===== src/rtl/div_bus_sequencer.sv =====
// Serialises one 16/8 division request onto the divider's shared input bus and
// returns the captured remainder/quotient; zero divisors and divider hangs are answered locally.
module div_bus_sequencer #(
  parameter int TIMEOUT_CYCLES = 64
) (
  input  logic        i_clk,
  input  logic        i_rst_n,
  input  logic        i_req_valid,
  output logic        o_req_ready,
  input  logic [15:0] i_req_dividend,
  input  logic [7:0]  i_req_divisor,
  output logic        o_rsp_valid,
  input  logic        i_rsp_ready,
  output logic [7:0]  o_rsp_quotient,
  output logic [7:0]  o_rsp_remainder,
  output logic        o_rsp_dbz,
  output logic        o_rsp_timeout,
  output logic        o_div_begin,
  output logic [7:0]  o_div_in_bus,
  input  logic        i_div_fin,
  input  logic [7:0]  i_div_out_bus,
  output logic        o_busy
);

  typedef enum logic [2:0] {
    S_IDLE, S_DRV_A, S_DRV_Q, S_DRV_M, S_WAIT_FIN, S_CAP_REM, S_CAP_QUO, S_RESP
  } state_t;

  localparam logic [7:0] LP_CNT_MAX = 8'(TIMEOUT_CYCLES - 1);

  state_t     r_state;
  logic [7:0] r_dvd_lo;
  logic [7:0] r_divisor;
  logic [7:0] r_cnt;
  logic       r_fin_q;
  logic       r_req_ready;
  logic       r_rsp_valid;
  logic [7:0] r_quo;
  logic [7:0] r_rem;
  logic       r_dbz;
  logic       r_to;
  logic       r_begin;
  logic [7:0] r_bus;
  logic       r_busy;

  logic w_accept;
  logic w_fin_rise;

  assign w_accept   = i_req_valid & r_req_ready;
  // Only a fresh edge counts: a fin level left over from the last job must not retrigger.
  assign w_fin_rise = i_div_fin & ~r_fin_q;

  always_ff @(posedge i_clk or negedge i_rst_n) begin
    if (!i_rst_n) begin
      r_state     <= S_IDLE;
      r_dvd_lo    <= 8'h00;
      r_divisor   <= 8'h00;
      r_cnt       <= 8'h00;
      r_fin_q     <= 1'b0;
      r_req_ready <= 1'b1;
      r_rsp_valid <= 1'b0;
      r_quo       <= 8'h00;
      r_rem       <= 8'h00;
      r_dbz       <= 1'b0;
      r_to        <= 1'b0;
      r_begin     <= 1'b0;
      r_bus       <= 8'h00;
      r_busy      <= 1'b0;
    end else begin
      r_fin_q <= i_div_fin;
      case (r_state)
        S_IDLE: begin
          if (w_accept) begin
            r_dvd_lo    <= i_req_dividend[7:0];
            r_divisor   <= i_req_divisor;
            r_req_ready <= 1'b0;
            r_busy      <= 1'b1;
            if (i_req_divisor == 8'h00) begin
              r_state     <= S_RESP;
              r_rsp_valid <= 1'b1;
              r_quo       <= 8'hFF;
              r_rem       <= i_req_dividend[7:0];
              r_dbz       <= 1'b1;
            end else begin
              r_state <= S_DRV_A;
              r_begin <= 1'b1;
              r_bus   <= i_req_dividend[15:8];
            end
          end
        end
        S_DRV_A: begin
          r_begin <= 1'b0;
          r_bus   <= r_dvd_lo;
          r_state <= S_DRV_Q;
        end
        S_DRV_Q: begin
          r_bus   <= r_divisor;
          r_state <= S_DRV_M;
        end
        S_DRV_M: begin
          r_bus   <= 8'h00;
          r_cnt   <= 8'h00;
          r_state <= S_WAIT_FIN;
        end
        S_WAIT_FIN: begin
          if (w_fin_rise) begin
            r_state <= S_CAP_REM;
          end else if (r_cnt == LP_CNT_MAX) begin
            r_state     <= S_RESP;
            r_rsp_valid <= 1'b1;
            r_to        <= 1'b1;
            r_quo       <= 8'h00;
            r_rem       <= 8'h00;
          end else begin
            r_cnt <= r_cnt + 8'd1;
          end
        end
        S_CAP_REM: begin
          r_rem   <= i_div_out_bus;
          r_state <= S_CAP_QUO;
        end
        S_CAP_QUO: begin
          r_quo       <= i_div_out_bus;
          r_rsp_valid <= 1'b1;
          r_state     <= S_RESP;
        end
        S_RESP: begin
          if (i_rsp_ready) begin
            r_rsp_valid <= 1'b0;
            r_dbz       <= 1'b0;
            r_to        <= 1'b0;
            r_req_ready <= 1'b1;
            r_busy      <= 1'b0;
            r_state     <= S_IDLE;
          end
        end
        default: begin
          r_state     <= S_IDLE;
          r_req_ready <= 1'b1;
          r_rsp_valid <= 1'b0;
          r_begin     <= 1'b0;
          r_bus       <= 8'h00;
          r_busy      <= 1'b0;
        end
      endcase
    end
  end

  assign o_req_ready     = r_req_ready;
  assign o_rsp_valid     = r_rsp_valid;
  assign o_rsp_quotient  = r_quo;
  assign o_rsp_remainder = r_rem;
  assign o_rsp_dbz       = r_dbz;
  assign o_rsp_timeout   = r_to;
  assign o_div_begin     = r_begin;
  assign o_div_in_bus    = r_bus;
  assign o_busy          = r_busy;

endmodule


===== config.mk =====
export PLATFORM = ihp-sg13g2
export DESIGN_NAME = div_bus_sequencer
export DESIGN_NICKNAME = d
export VERILOG_FILES = /design/src/rtl/div_bus_sequencer.sv
export SDC_FILE = /design/constraint.sdc
export NUM_CORES = 1
export LEC_CHECK = 0
export BUFFER_PORTS_ARGS = -buffer_cell sg13g2_buf_4
export CORE_ASPECT_RATIO = 0.8
export CORE_MARGIN = 22
export CORE_UTILIZATION = 25
export DETAILED_ROUTE_END_ITERATION = 10
export PLACE_DENSITY_LB_ADDON = 0.05
export SLEW_MARGIN = 40
export SYNTH_ARGS = -nofsm -noshare
export SYNTH_HDL_FRONTEND = slang
export SYNTH_SLANG_ARGS = --single-unit

===== constraint.sdc =====
create_clock -name i_clk -period 1.76 [get_ports i_clk]
set_input_delay 0.352 -clock i_clk [delete_from_list [all_inputs] [get_ports i_clk]]
set_output_delay 0.352 -clock i_clk [all_outputs]
set_load 0.03 [all_outputs]

After elaboration in Yosys (flattened, before gate mapping)
Index checks and enable logic that the tools add are counted.
{"block": "word_totals", "out_inout_bits": 30, "register_bits": 58, "in_bits": 37}
{"block": "op_classes", "n_mux": 36, "eq_ne": 16, "bitwise": 3, "addsub": 1, "reduce_logical": 21}
{"operator": "$mux W8", "n": 10}
{"operator": "$pmux W8 S3", "n": 2}
{"operator": "$pmux W8 S4", "n": 1}
{"operator": "$pmux W3 S8", "n": 1}
{"operator": "$pmux W8 S2", "n": 1}
{"operator": "$mux W3", "n": 5}
{"operator": "$reduce_and A3 Y1", "n": 5}
{"operator": "$ne A2 B2 Y1 const B", "n": 7}
{"operator": "$eq A3 B3 Y1 const B", "n": 4}
{"operator": "$mux W1", "n": 10}
{"operator": "$pmux W1 S2", "n": 5}
{"operator": "$reduce_and A5 Y1", "n": 2}
{"operator": "$add A8 B1 Y8 const B", "n": 1}
{"operator": "$eq A8 B6 Y1 const B", "n": 1}
{"operator": "$logic_not A8 Y1", "n": 1}
{"operator": "$reduce_and A4 Y1", "n": 2}
{"operator": "$reduce_bool A2 Y1", "n": 4}
{"operator": "$reduce_bool A4 Y1", "n": 2}
{"operator": "$eq A3 B2 Y1 const B", "n": 2}
{"operator": "$reduce_and A6 Y1", "n": 1}
{"operator": "$reduce_bool A3 Y1", "n": 2}
{"operator": "$pmux W1 S4", "n": 1}
{"operator": "$eq A3 B1 Y1 const B", "n": 1}
{"operator": "$logic_not A3 Y1", "n": 1}
{"operator": "4 further kinds", "n": 5}

Logic depth before layout (Yosys ltp)
Gate-level depths: netlist (run 1).
{"block": "depth", "ltp_word": 4, "depth_mapped": 8, "mapped_depth_nobuf": 5}

Least setup slack after synthesis (run 1)
Ideal clock, no wire load.
{"block": "synth_timing", "path_kind": "input to register", "start": "input port i_req_divisor[2]", "end": "register r_rem[0], in the netlist o_rsp_remainder[0]", "setup_ns": 0.122, "setup_slack_ns": 0.539, "stages": 6, "t_arrival_ns": 1.098, "path_cell_list": "nor4_2 and2_1 nand3b_1 a22oi_1 buf_4 mux2_1"}
{"block": "synth_between", "elab_chain_cells": 3}
{"item": "from (decl)", "line": "11", "rtl": "input logic [7:0] i_req_divisor,"}
{"item": "$logic_not A8 Y1", "line": "78", "rtl": "if (i_req_divisor == 8'h00) begin"}
{"item": "$ne A2 B2 Y1 (no line)"}
{"item": "$reduce_and A5 Y1 (no line)"}
{"item": "to (signal assigned)", "line": "82", "rtl": "r_rem <= i_req_dividend[7:0];"}
{"item": "to (signal assigned)", "line": "119", "rtl": "r_rem <= i_div_out_bus;"}
{"item": "to (decl)", "line": "39", "rtl": "logic [7:0] r_rem;"}
Every way passes these cells.
A chain may end at the register's enable or synchronous reset.

Final worst setup path (run 1)
{"block": "layout_timing", "start": "register r_cnt[0]", "end": "register r_cnt[3]"}
{"block": "layout_between", "elab_chain_cells": 4}
{"item": "from (decl)", "line": "34", "rtl": "logic [7:0] r_cnt;"}
{"item": "from (signal assigned)", "line": "115", "rtl": "r_cnt <= r_cnt + 8'd1;"}
{"item": "$add A8 B1 Y8", "line": "115"}
{"item": "$mux W8", "line": "108", "rtl": "end else if (r_cnt == LP_CNT_MAX) begin"}
{"item": "$mux W8", "line": "106", "rtl": "if (w_fin_rise) begin"}
{"item": "$pmux W8 S2", "line": "71", "rtl": "case (r_state)"}
Several ways; a longest one is shown, not always the timed one. The select of a mux whose other input is x is not followed.

==> impl_results.md, run 1 <==
- Net Switching: 1740 µW
- Critical path startpoint: r_cnt[0]
- Post-Syn Instances: 278
- Total of max-cap violations: 0
- Clk buf depth: 2
- Max-fanout violation count: 1
- Die Y-Extent: 173 µm
- Status: finished, violations left
- Clock Skew: 5.71 ps
- TNS Setup: 0 ps
- Clk pwr share: 0.288
- Hold Crit Class: in2reg
- CP most frequent cell: o21ai_1
- GRT overflow: 0
- Power share of the sequential group: 0.420
- Synth warn: 1
- Tapcells: 0
- First DRT Iteration DRCs: 70
- Core Area: 20100 µm²
- Top post-synthesis cells by area: dfrbpq_1 (55%), mux2_1 (12%), o21ai_1 (6.3%)
- Worst setup slack after layout: 322 ps
- Net Sw Frac: 0.267
- Layout net count: 412
- Post-CTS setup buffers: 0
- Vias in the first global route: 2720
- Logic pwr share: 0.292
- Final Max Slew Viols: 0
- Cts hold-fix bufs: 0
- Post-Layout Inst Area: 6950 µm²
- Clock transition at path regs: 30 ps
- Routability cong.: 0.517
- Antenna Nets Post-Route: 0
- TritonCTS clock tree: done
- Type of origin of the critical path: flip-flop
- Die W: 205 µm
- Post-synth top area share: 0.549
- Vias after detailed routing: 2340
- Peak supply drop: 0.0201 V
- Tcrit/Tclk final: 0.817
- Worst setup EP type: flip-flop
- Post-layout util: 0.346
- Final Hold Viols: 0
- H-tree depth: 4
- Root Driver: buf_8
- Slew margin rel.: 0.835
- Biggest area consumer among synthesized cells: dfrbpq_1
- Antenna violations before repair: 0
- Die area: 35400 µm²
- Failing checks: max-fanout violations
- Worst-margin pin slew: 413 ps
- Req. time, crit path: 1920 ps
- Register area share after synthesis: 0.549
- Clock Latency Late Sink: 290 ps
- Mapped Area: 5180 µm²
- Setup CP Type: reg2reg
- Total internal power: 4780 µW
- Peak Freq: 695 MHz
- Most common cell in the netlist: dfrbpq_1
- Post-layout min period: 1440 ps
- Multi-input gate area: 2100 µm²
- DPL Wire Length: 9.87 mm
- FF+latch area: 2840 µm²
- Worst R2R Start: r_cnt[0]
- Maximum fanout along the worst path: 8
- Post-DP Area: 6170 µm²
- First-pass GRT wire length: 19.0 mm
- Number of port buffers: 66
- Critical path, cell by cell: nand3_1 > or4_1 > a22oi_1 > o21ai_1 > o21ai_1
- Hold slack final: 155 ps
- RSZ-0062 raised after global routing: false
- Drt wl/cell: 32.5 µm
- Synth Area per Inst: 18.6 µm²
- Worst path max stage delay: 360 ps
- LEAKAGE: 0.873 µW
- Ys flop type: dfrbpq_1
- CTS buffer count: 17
- Post-synth top cells: dfrbpq_1 (58), o21ai_1 (36), mux2_1 (33), nor2_1 (27), nand2_1 (25)
- PwrDens: 940 nW/µm²
- Pre-antenna DRT Iters: 4
- Clock sink count: 58
- Worst hold start: i_div_fin
- #FFs+latches synth: 58
- Share of layout cells above drive strength 1: 0.243
- Starting Density: 0.258
- FP Rows: 33
- Vias per cell: 6.17
- Syn Nets: 315
- DRC viols: 0
- Antenna diodes: 0
- Setup-failing EPs final: 0
- WP data arrival: 1600 ps
- Ports: 67
- Largest net degree at the start of global routing: 17
- Layout fillers: 1288
- Pre-CTS WS: 177 ps
- Post_cts resized: 0
- Total Wirelength: 12.3 mm
- CP max-delay cell: a22oi_1
- Layout area overhead: 34.2%
- Synth unique cells: 28
- Total GRT Usage: 0.0501
[logic make-up (layout without fill, tap and decap cells)]
group,count (synthesis),after routing,share of synthesized area
AO/OA/AOI/OAI,66,66,0.127
buffers and inverters,26,127,0.0463
flip-flops,58,58,0.549
multiplexers,33,33,0.116
AND/OR/NAND/NOR,95,95,0.162
[through the flow]
step	std cells	total power (µW)
after floorplan	278	4000
after CTS	379	6610
after global routing	379	6880
final	379	6530
after detailed placement	356	4700
after global placement	356	4720
[state kept, by name, summed over array words and instances, names as in the netlist]
signal / cells
r_state: 3
o_div_in_bus: 8
r_divisor: 8
o_div_begin: 1
o_rsp_valid: 1
r_cnt: 8
o_rsp_dbz: 1
r_fin_q: 1
o_rsp_quotient: 8
o_req_ready: 1
o_rsp_remainder: 8
r_dvd_lo: 8
o_rsp_timeout: 1
o_busy: 1
[power groups by stage]
stage | Sequential, µW | Clock, µW | Combinational [µW]
after detailed placement | 2770 | 0 | 1930
after global routing | 2810 | 1990 | 2090
final | 2740 | 1880 | 1910
after global placement | 2790 | 0 | 1930
after CTS | 2760 | 1920 | 1930
after floorplan | 2920 | 0 | 1070
[worst max-delay path: cells and delay by family, from the launching register on]
| kind | cells | cell delay (ps) |
|---|---|---|
| compound gates | 3 | 560 |
| simple gates | 2 | 520 |
| flops | 1 | 220 |
[routing by layer]
metal,share of wire,up-vias,routed length [µm],track usage
Metal1,-,1229,-,-
Metal2,0.42,1081,5110,0.0980
Metal3,0.57,30,7060,0.101
Metal4,0.011,0,131,0
Metal5,0,-,0,0
[cells in the final DEF (no fill, tap or decap)]
master / Yosys / final
nor3_1: 10 / 10
buf_1: 6 / 25
a221oi_1: 3 / 3
dfrbpq_1: 58 / 58
nand3b_1: 1 / 1
nor2b_2: 2 / 2
buf_16: 0 / 16
or2_1: 1 / 1
or4_1: 1 / 1
mux2_1: 33 / 33
nand3_1: 4 / 4
a22oi_1: 20 / 20
nor2b_1: 4 / 4
buf_4: 4 / 67
buf_8: 2 / 1
nand2b_1: 6 / 6
nand4_1: 2 / 2
nor2_1: 27 / 27
and2_2: 1 / 1
and3_1: 2 / 2
and4_1: 1 / 1
inv_1: 10 / 16
nor4_2: 3 / 3
o21ai_1: 36 / 36
a21o_1: 2 / 2
nand2_1: 25 / 25
and2_1: 5 / 5
buf_2: 4 / 2
a21oi_1: 5 / 5
[worst paths after layout]
kind / to / slack, ps / cells past startpoint
worst max register to register: r_cnt[3] / 320 / 5
worst min-delay path: r_fin_q / 150 / 1
worst min register to register: o_busy / 310 / 2
max in group asynchronous: r_cnt[5] / 1010 / 3
min in group asynchronous: o_rsp_quotient[0] / 270 / 1
worst max-delay path: r_cnt[3] / 320 / 5
[layout make-up]
type                    count  area share
clock buffers              17       0.108
inverters                  10     0.00783
flip-flops and latches     58       0.409
clock inverters             6     0.00470
repair buffers             94       0.169
multi-input cells         194       0.302
Note: power is estimated with default switching activity, not from simulation.
==> run 2: changes to the inputs <==
--- a/config.mk
+++ b/config.mk
@@ -5,6 +5,7 @@
 export SDC_FILE = /design/constraint.sdc
 export NUM_CORES = 1
 export LEC_CHECK = 0
+export ABC_AREA = 1
 export BUFFER_PORTS_ARGS = -buffer_cell sg13g2_buf_4
 export CORE_ASPECT_RATIO = 0.8
 export CORE_MARGIN = 22
==> constraint.sdc (replaced) <==
create_clock -name i_clk -period 1.24 [get_ports i_clk]
set_input_delay 0.248 -clock i_clk [delete_from_list [all_inputs] [get_ports i_clk]]
set_output_delay 0.248 -clock i_clk [all_outputs]
set_load 0.03 [all_outputs]
==> run 2 against run 1 <==
Effect of this change:
- total power is 52% higher
- the flow still finishes with violations (max-fanout violations)
- largest power group unchanged
- non-clock buffer count is 49 higher
- combinational power grew 74%
- clock power rose by 42%
- routed wire length up 5.2%
- flip-flop and latch count unchanged
- setup slack worse by 260 ps
- design area grew 10%
- clock skew rose by 0.77 ps
- worst hold slack got worse by 100 ps
- utilization grew 1.9 points
- maximum frequency grew 22%
==> impl_results.md, run 2 <==
- Top post-synthesis cells by area: dfrbpq_1 (53%), nand2_1 (10%), o21ai_1 (6.3%)
- Maximum fanout along the worst path: 8 (unchanged)
- Post-synth top area share: 0.535 (-0.0139)
- Req. time, crit path: 1410 ps (-510 ps)
- TritonCTS clock tree: done
- Clk pwr share: 0.270 (-0.018)
- Register area share after synthesis: 0.535 (-0.0139)
- Clock Skew: 6.48 ps (+0.767 ps)
- Largest family of logic cells by synthesized area: simple AND/OR/NAND/NOR gates
- Type of origin of the critical path: flip-flop
- Synth Area per Inst: 15.8 µm² (-15%)
- Commonest non-fill, non-tap cell in the layout: buf_4
- First DRT Iteration DRCs: 98 (+40%)
- Total of max-cap violations: 0 (unchanged)
- Post-layout min period: 1180 ps (-257 ps)
- Final Max Slew Viols: 0 (unchanged)
- H-tree depth: 4 (unchanged)
- Number of port buffers: 66 (unchanged)
- #FFs+latches synth: 58 (unchanged)
- WP data arrival: 1350 ps (-250 ps)
- Logic pwr share: 0.335 (+0.043)
- Tapcells: 0 (unchanged)
- Multiplexer share of the synthesized area: 0.0273 (-0.0883)
- Worst path max stage delay: 190 ps (-170 ps)
- Total internal power: 7060 µW (+48%)
- Ports: 67 (unchanged)
- First-pass GRT wire length: 20.1 mm (+6.1%)
- Worst Setup EP: o_rsp_remainder[6]
- Post-synth top cells: nand2_1 (75), dfrbpq_1 (58), inv_1 (37), o21ai_1 (37), nand4_1 (23)
- Die Y-Extent: 174 µm (+0.96%)
- Antenna diodes: 0 (unchanged)
- Die area: 36100 µm² (+2.0%)
- Post-Syn Instances: 336 (+21%)
- Net Switching: 2850 µW (+64%)
- Synth warn: 1 (unchanged)
- Synth unique cells: 27 (-3.6%)
- GRT overflow: 0 (unchanged)
- Ys flop type: dfrbpq_1
- Antenna Nets Post-Route: 0 (unchanged)
- Pwr Total: 9920 µW (+52%)
- FP Rows: 34 (+3.0%)
- WHS Path Cells: 1 (unchanged)
- Post-synthesis simple-gate area fraction: 0.245 (+0.0823)
- Failing checks: max-fanout violations
- Clock transition at path regs: 30 ps (about the same)
- Layout area overhead: 43.9%
- Setup-failing EPs final: 0 (unchanged)
- Area fraction in compound gates after synthesis: 0.118 (-0.00923)
- Most common cell in the netlist: nand2_1
- R2R setup slack: 60 ps (-260 ps)
- Starting Density: 0.254 (-0.00413)
- Worst-margin pin slew: 316 ps (-97.0 ps)
- Share of layout cells above drive strength 1: 0.261 (+0.0179)
- CP max-delay cell: dfrbpq_2
- Syn Nets: 373 (+18%)
- Layout net count: 524 (+27%)
- PwrDens: 1300 nW/µm² (+38%)
- Net Sw Frac: 0.288 (+0.0206)
- DPL Wire Length: 10.5 mm (+6.4%)
- Vias after detailed routing: 2672 (+14%)
- Biggest area consumer among synthesized cells: dfrbpq_1
- Peak Freq: 846 MHz (+22%)
- CTS buffer count: 17 (unchanged)
- Setup CP Type: reg2reg
- Most frequent cells in the layout: buf_4 (72), nand2_1 (70), buf_1 (59)
- R2R Path End: o_rsp_remainder[6]
- Peak supply drop: 0.0151 V (-25%)
- Post-DP Area: 6750 µm² (+9.4%)
- Total GRT Usage: 0.0509 (+0.000765)
- Core Area: 20900 µm² (+4.3%)
- Final Hold Viols: 0 (unchanged)
- Root Driver: buf_8
- Vias in the first global route: 2951 (+8.5%)
- TNS Setup: 0 ps (unchanged)
- Reg2reg path depth: 8 (+3)
- Max-fanout violation count: 1 (unchanged)
- Largest net degree at the start of global routing: 17 (unchanged)
- Slew margin rel.: 0.874 (+0.0387)
- Critical path, cell by cell: nand2_2 > nor3_2 > nand4_1 > buf_1 > a21oi_2 > buf_1 > nand4_1 > nand2_1
- DRC viols: 0 (unchanged)
- Worst setup EP type: flip-flop
- Status: finished, violations left
- Total Wirelength: 12.9 mm (+5.2%)
- Clk buf depth: 2 (unchanged)
- Post-synthesis xor/xnor area fraction: 0.00546 (+0.00546)
- RSZ-0062 raised after global routing: true
- Layout fillers: 1345 (+4.4%)
- Worst R2R Start: r_cnt[1]
- Post-Layout Inst Area: 7640 µm² (+10%)
- Hold Crit Class: in2reg
- Pre-antenna DRT Iters: 4 (unchanged)
- Power share of the sequential group: 0.396 (-0.024)
- LEAKAGE: 0.884 µW (+1.2%)
- Post-layout util: 0.366 (+0.0192)
- Routability cong.: 0.488 (-5.5%)
- Mapped Area: 5310 µm² (+2.6%)
- Clock sink count: 58 (unchanged)
- Vias per cell: 5.44 (-12%)
- Antenna violations before repair: 0 (unchanged)
- Critical path startpoint: r_cnt[1]
- Drt wl/cell: 26.4 µm (-19%)
- Tcrit/Tclk final: 0.953 (+0.136)
- Die W: 207 µm (+1.0%)
- Clock Latency Late Sink: 290 ps (about the same)
run 2: area by class of cell:
cell class              instances  area (µm²)  area share
clock buffers                  17         749      0.0980
clock inverters                 6        32.7     0.00427
inverters                      40         236      0.0309
multi-input cells             227        2140       0.280
repair buffers                143        1640       0.215
flip-flops and latches         58        2850       0.373
run 2: worst min path at each step:
stage / startpoint / endpoint
floorplan: r_divisor[0] / r_divisor[0]
global placement: r_divisor[2] / r_divisor[2]
detailed placement: o_div_begin / o_div_begin
CTS: i_div_fin / r_fin_q
global route: i_div_fin / r_fin_q
finish: i_div_fin / r_fin_q
run 2: cell families after synthesis:
family,after synthesis
AND/OR/NAND/NOR,154
AO/OA/AOI/OAI,63
flip-flops,58
buffers and inverters,51
multiplexers,8
XOR/XNOR,2
run 2: power by group through the flow:
stage	logic, µW	registers (µW)	clock network [µW]
6_report	3320	3920	2670
5_1_grt	3700	3990	2810
4_1_cts	3320	3930	2720
3_5_place_dp	3300	3940	0
3_3_place_gp	3300	3950	0
2_1_floorplan	1560	4250	0
run 2: per-layer routing:
| metal | GRT usage | wire, µm | vias to the layer above |
|---|---|---|---|
| Metal1 | - | - | 1491 |
| Metal2 | 0.113 | 6510 | 1171 |
| Metal3 | 0.0924 | 6370 | 7 |
| Metal4 | 0 | 28 | 3 |
| Metal5 | 0 | 41 | - |
run 2: repair_timing:
item,4_1_cts,5_1_grt
setup endpoints to repair,1,38
setup buffers,0,10
hold buffers,0,0
pin swaps,0,5
gates resized for setup,1,13
run 2: metrics by stage:
stage	hold slack, ps	cells	worst slack (ps)
after floorplan	266	336	115
after global placement	277	459	-124
after detailed placement	282	459	-122
after CTS	39.1	482	8.91
after global routing	31.5	491	-53.7
final	54.8	491	58.5
run 2: critical path: cells and delay by family, from the launching register on:
kind / cells / cell delay, ps
buffers and inverters: 2 / 230
DFF: 1 / 190
and+or+nand+nor: 5 / 480
AOI/OAI and AO/OA: 1 / 160
==> run 3: changes to the inputs <==
--- a/config.mk
+++ b/config.mk
@@ -11,7 +11,9 @@
 export CORE_MARGIN = 22
 export CORE_UTILIZATION = 25
 export DETAILED_ROUTE_END_ITERATION = 10
+export GPL_ROUTABILITY_DRIVEN = 1
 export PLACE_DENSITY_LB_ADDON = 0.05
+export SETUP_SLACK_MARGIN = 0.5
 export SLEW_MARGIN = 40
 export SYNTH_ARGS = -nofsm -noshare
 export SYNTH_HDL_FRONTEND = slang
==> run 3 against run 2 <==
Effect of this change:
- sequential share of layout area down 5.6 points
- design area increased by 20%
- final cell count increased by 15%
- critical endpoint is now r_cnt[2]
- non-clock buffer count is 66 higher
- setup slack got worse by 32 ps
- clock skew rose by 4.9 ps
- register-to-register slack got worse by 30 ps
- clock power increased by 4%
- via count increased by 12%
- worst hold slack gained 3.2 ps
- total power up 17%
- the run still ends with max-fanout violations unresolved
- critical path depth grew 5
==> impl_results.md, run 3 (synthesis results as in run 2) <==
- Slew margin rel.: 0.910 (+0.0358)
- DRC viols: 0 (unchanged)
- Worst-margin pin slew: 227 ps (-89.9 ps)
- Worst R2R Start: r_cnt[0]
- GRT Metal2 Usage: 0.129 (+0.0165)
- Ports: 67 (unchanged)
- WP data arrival: 1370 ps (+20 ps)
- Commonest non-fill, non-tap cell in the layout: buf_1
- DPL Wire Length: 10.7 mm (+1.9%)
- Share of layout cells above drive strength 1: 0.443 (+0.183)
- Critical path, cell by cell: nand2_2 > buf_1 > buf_1 > buf_1 > buf_1 > buf_1 > buf_1 > buf_1 > buf_1 > buf_2 > a21oi_2 > nand2_2 > o21ai_1
- RSZ-0062 raised after global routing: true
- TritonCTS clock tree: done
- Clock sink count: 58 (unchanged)
- Vias per cell: 5.28 (-3.1%)
- Total Wirelength: 14.4 mm (+11%)
- Tapcells: 0 (unchanged)
- Dpl cells: 456 (-0.65%)
- GRT overflow: 0 (unchanged)
- WHS Path Cells: 1 (unchanged)
- Tcrit/Tclk final: 0.978 (+0.0256)
- Final Max Slew Viols: 0 (unchanged)
- TNS Setup: 0 ps (unchanged)
- Cts hold-fix bufs: 0 (unchanged)
- Layout fillers: 1274 (-5.3%)
- First-pass GRT wire length: 21.8 mm (+8.4%)
- H-tree depth: 4 (unchanged)
- Total GRT Usage: 0.0547 (+0.00388)
- GRT Metal3 Usage: 0.0931 (+0.000769)
- Post-layout util: 0.438 (+0.0726)
- Number of port buffers: 66 (unchanged)
- Layout area overhead: 72.5%
- CP most frequent cell: buf_1
- R2R setup slack: 30 ps (-30 ps)
- Final Hold Viols: 0 (unchanged)
- R2R Path End: r_cnt[2]
- Post-layout min period: 1210 ps (+31.7 ps)
- CP max-delay cell: dfrbpq_2
- Die W: 207 µm (unchanged)
- Setup CP Type: reg2reg
- GR Util Metal4: 0 (unchanged)
- CTS buffer count: 17 (unchanged)
- First DRT Iteration DRCs: 119 (+21%)
- LEAKAGE: 0.820 µW (-7.2%)
- Most frequent cells in the layout: buf_1 (106), nand2_1 (45), buf_8 (44)
- PwrDens: 1270 nW/µm² (-2.5%)
- Clock Latency Late Sink: 300 ps (about the same)
- Total of max-cap violations: 0 (unchanged)
- Clock transition at path regs: 30 ps (about the same)
- Drt wl/cell: 25.4 µm (-3.5%)
- Die area: 36100 µm² (unchanged)
- Antenna Nets Post-Route: 0 (unchanged)
- Hold slack final: 58.0 ps (+3.24 ps)
- Type of origin of the critical path: flip-flop
- Antenna diodes: 0 (unchanged)
- Core Area: 20900 µm² (unchanged)
- Hold Crit Class: in2reg
- Reg2reg path depth: 13 (+5)
- Die Y-Extent: 174 µm (unchanged)
- FP Rows: 34 (unchanged)
- Max-fanout violation count: 1 (unchanged)
- Worst path max stage delay: 190 ps (about the same)
- Failing checks: max-fanout violations
- Antenna violations before repair: 0 (unchanged)
- Starting Density: 0.254 (unchanged)
- Largest net degree at the start of global routing: 17 (unchanged)
- Setup-failing EPs final: 0 (unchanged)
- Vias after detailed routing: 2986 (+12%)
- Vias in the first global route: 3200 (+8.4%)
- GR peak layer: Metal2
- Worst setup EP type: flip-flop
- Layout net count: 590 (+13%)
- Pre-antenna DRT Iters: 4 (unchanged)
- Non-Filler Instances: 566 (+15%)
- Routability cong.: 0.489 (+0.20%)
- Root Driver: buf_8
- Status: finished, violations left
- Critical path startpoint: r_cnt[0]
- Clk buf depth: 2 (unchanged)
- Req. time, crit path: 1400 ps (about the same)
- Worst Setup EP: r_cnt[2]
- Peak Freq: 824 MHz (-2.6%)
- Maximum fanout along the worst path: 2 (-6)
- Clock Skew: 11.4 ps (+4.91 ps)
- Peak supply drop: 0.117 V (+680%)
## run 3: worst min-delay path by stage
stage,slack (ps),from,end
after global routing,40,i_div_fin,r_fin_q
final,60,i_div_fin,r_fin_q
after global placement,280,o_rsp_remainder[5],o_rsp_remainder[5]
after CTS,40,i_div_fin,r_fin_q
after floorplan,270,r_divisor[0],r_divisor[0]
after detailed placement,280,o_div_begin,o_div_begin
## run 3: final cells by class
| class | count | area, µm² | area share |
|---|---|---|---|
| Multi-Input combinational cell | 227 | 2340 | 0.255 |
| Clock inverter | 6 | 32.7 | 0.00356 |
| Clock buffer | 26 | 815 | 0.0889 |
| Inverter | 40 | 287 | 0.0313 |
| Sequential cell | 58 | 2900 | 0.317 |
| Timing Repair Buffer | 209 | 2790 | 0.304 |
## run 3: timing repair
action	4_1_cts	5_1_grt
setup endpoints to repair	87	87
setup buffers	62	16
resized for setup	114	53
pin swaps	15	29
## run 3: routing by layer
layer | routed length [µm] | vias to the layer above | part of all wire
Metal1 | - | 1635 | -
Metal2 | 7770 | 1315 | 0.54
Metal3 | 6490 | 36 | 0.45
Metal4 | 138 | 0 | 0.0096
Metal5 | 0 | - | 0
## run 3: power breakdown
part	switching (µW)	internal, µW
combinational	2210	2500
sequential	359	3730
clock	765	2020
## run 3: metrics by stage
step	total power [µW]	cell area, µm²	worst slack (ps)
after detailed placement	7250	6760	-79.7
after CTS	11300	8680	54.7
after global routing	12200	9160	-29.1
after global placement	7260	6760	-81.5
final	11600	9160	26.8
after floorplan	5870	5400	149
## run 3: worst max-delay path, delay by kind of cell, from the launching register on
| family | cells | cell delay, ps |
|---|---|---|
| buffers and inverters | 9 | 610 |
| flip-flops | 1 | 190 |
| AO/OA/AOI/OAI | 2 | 160 |
| AND/OR/NAND/NOR | 2 | 120 |
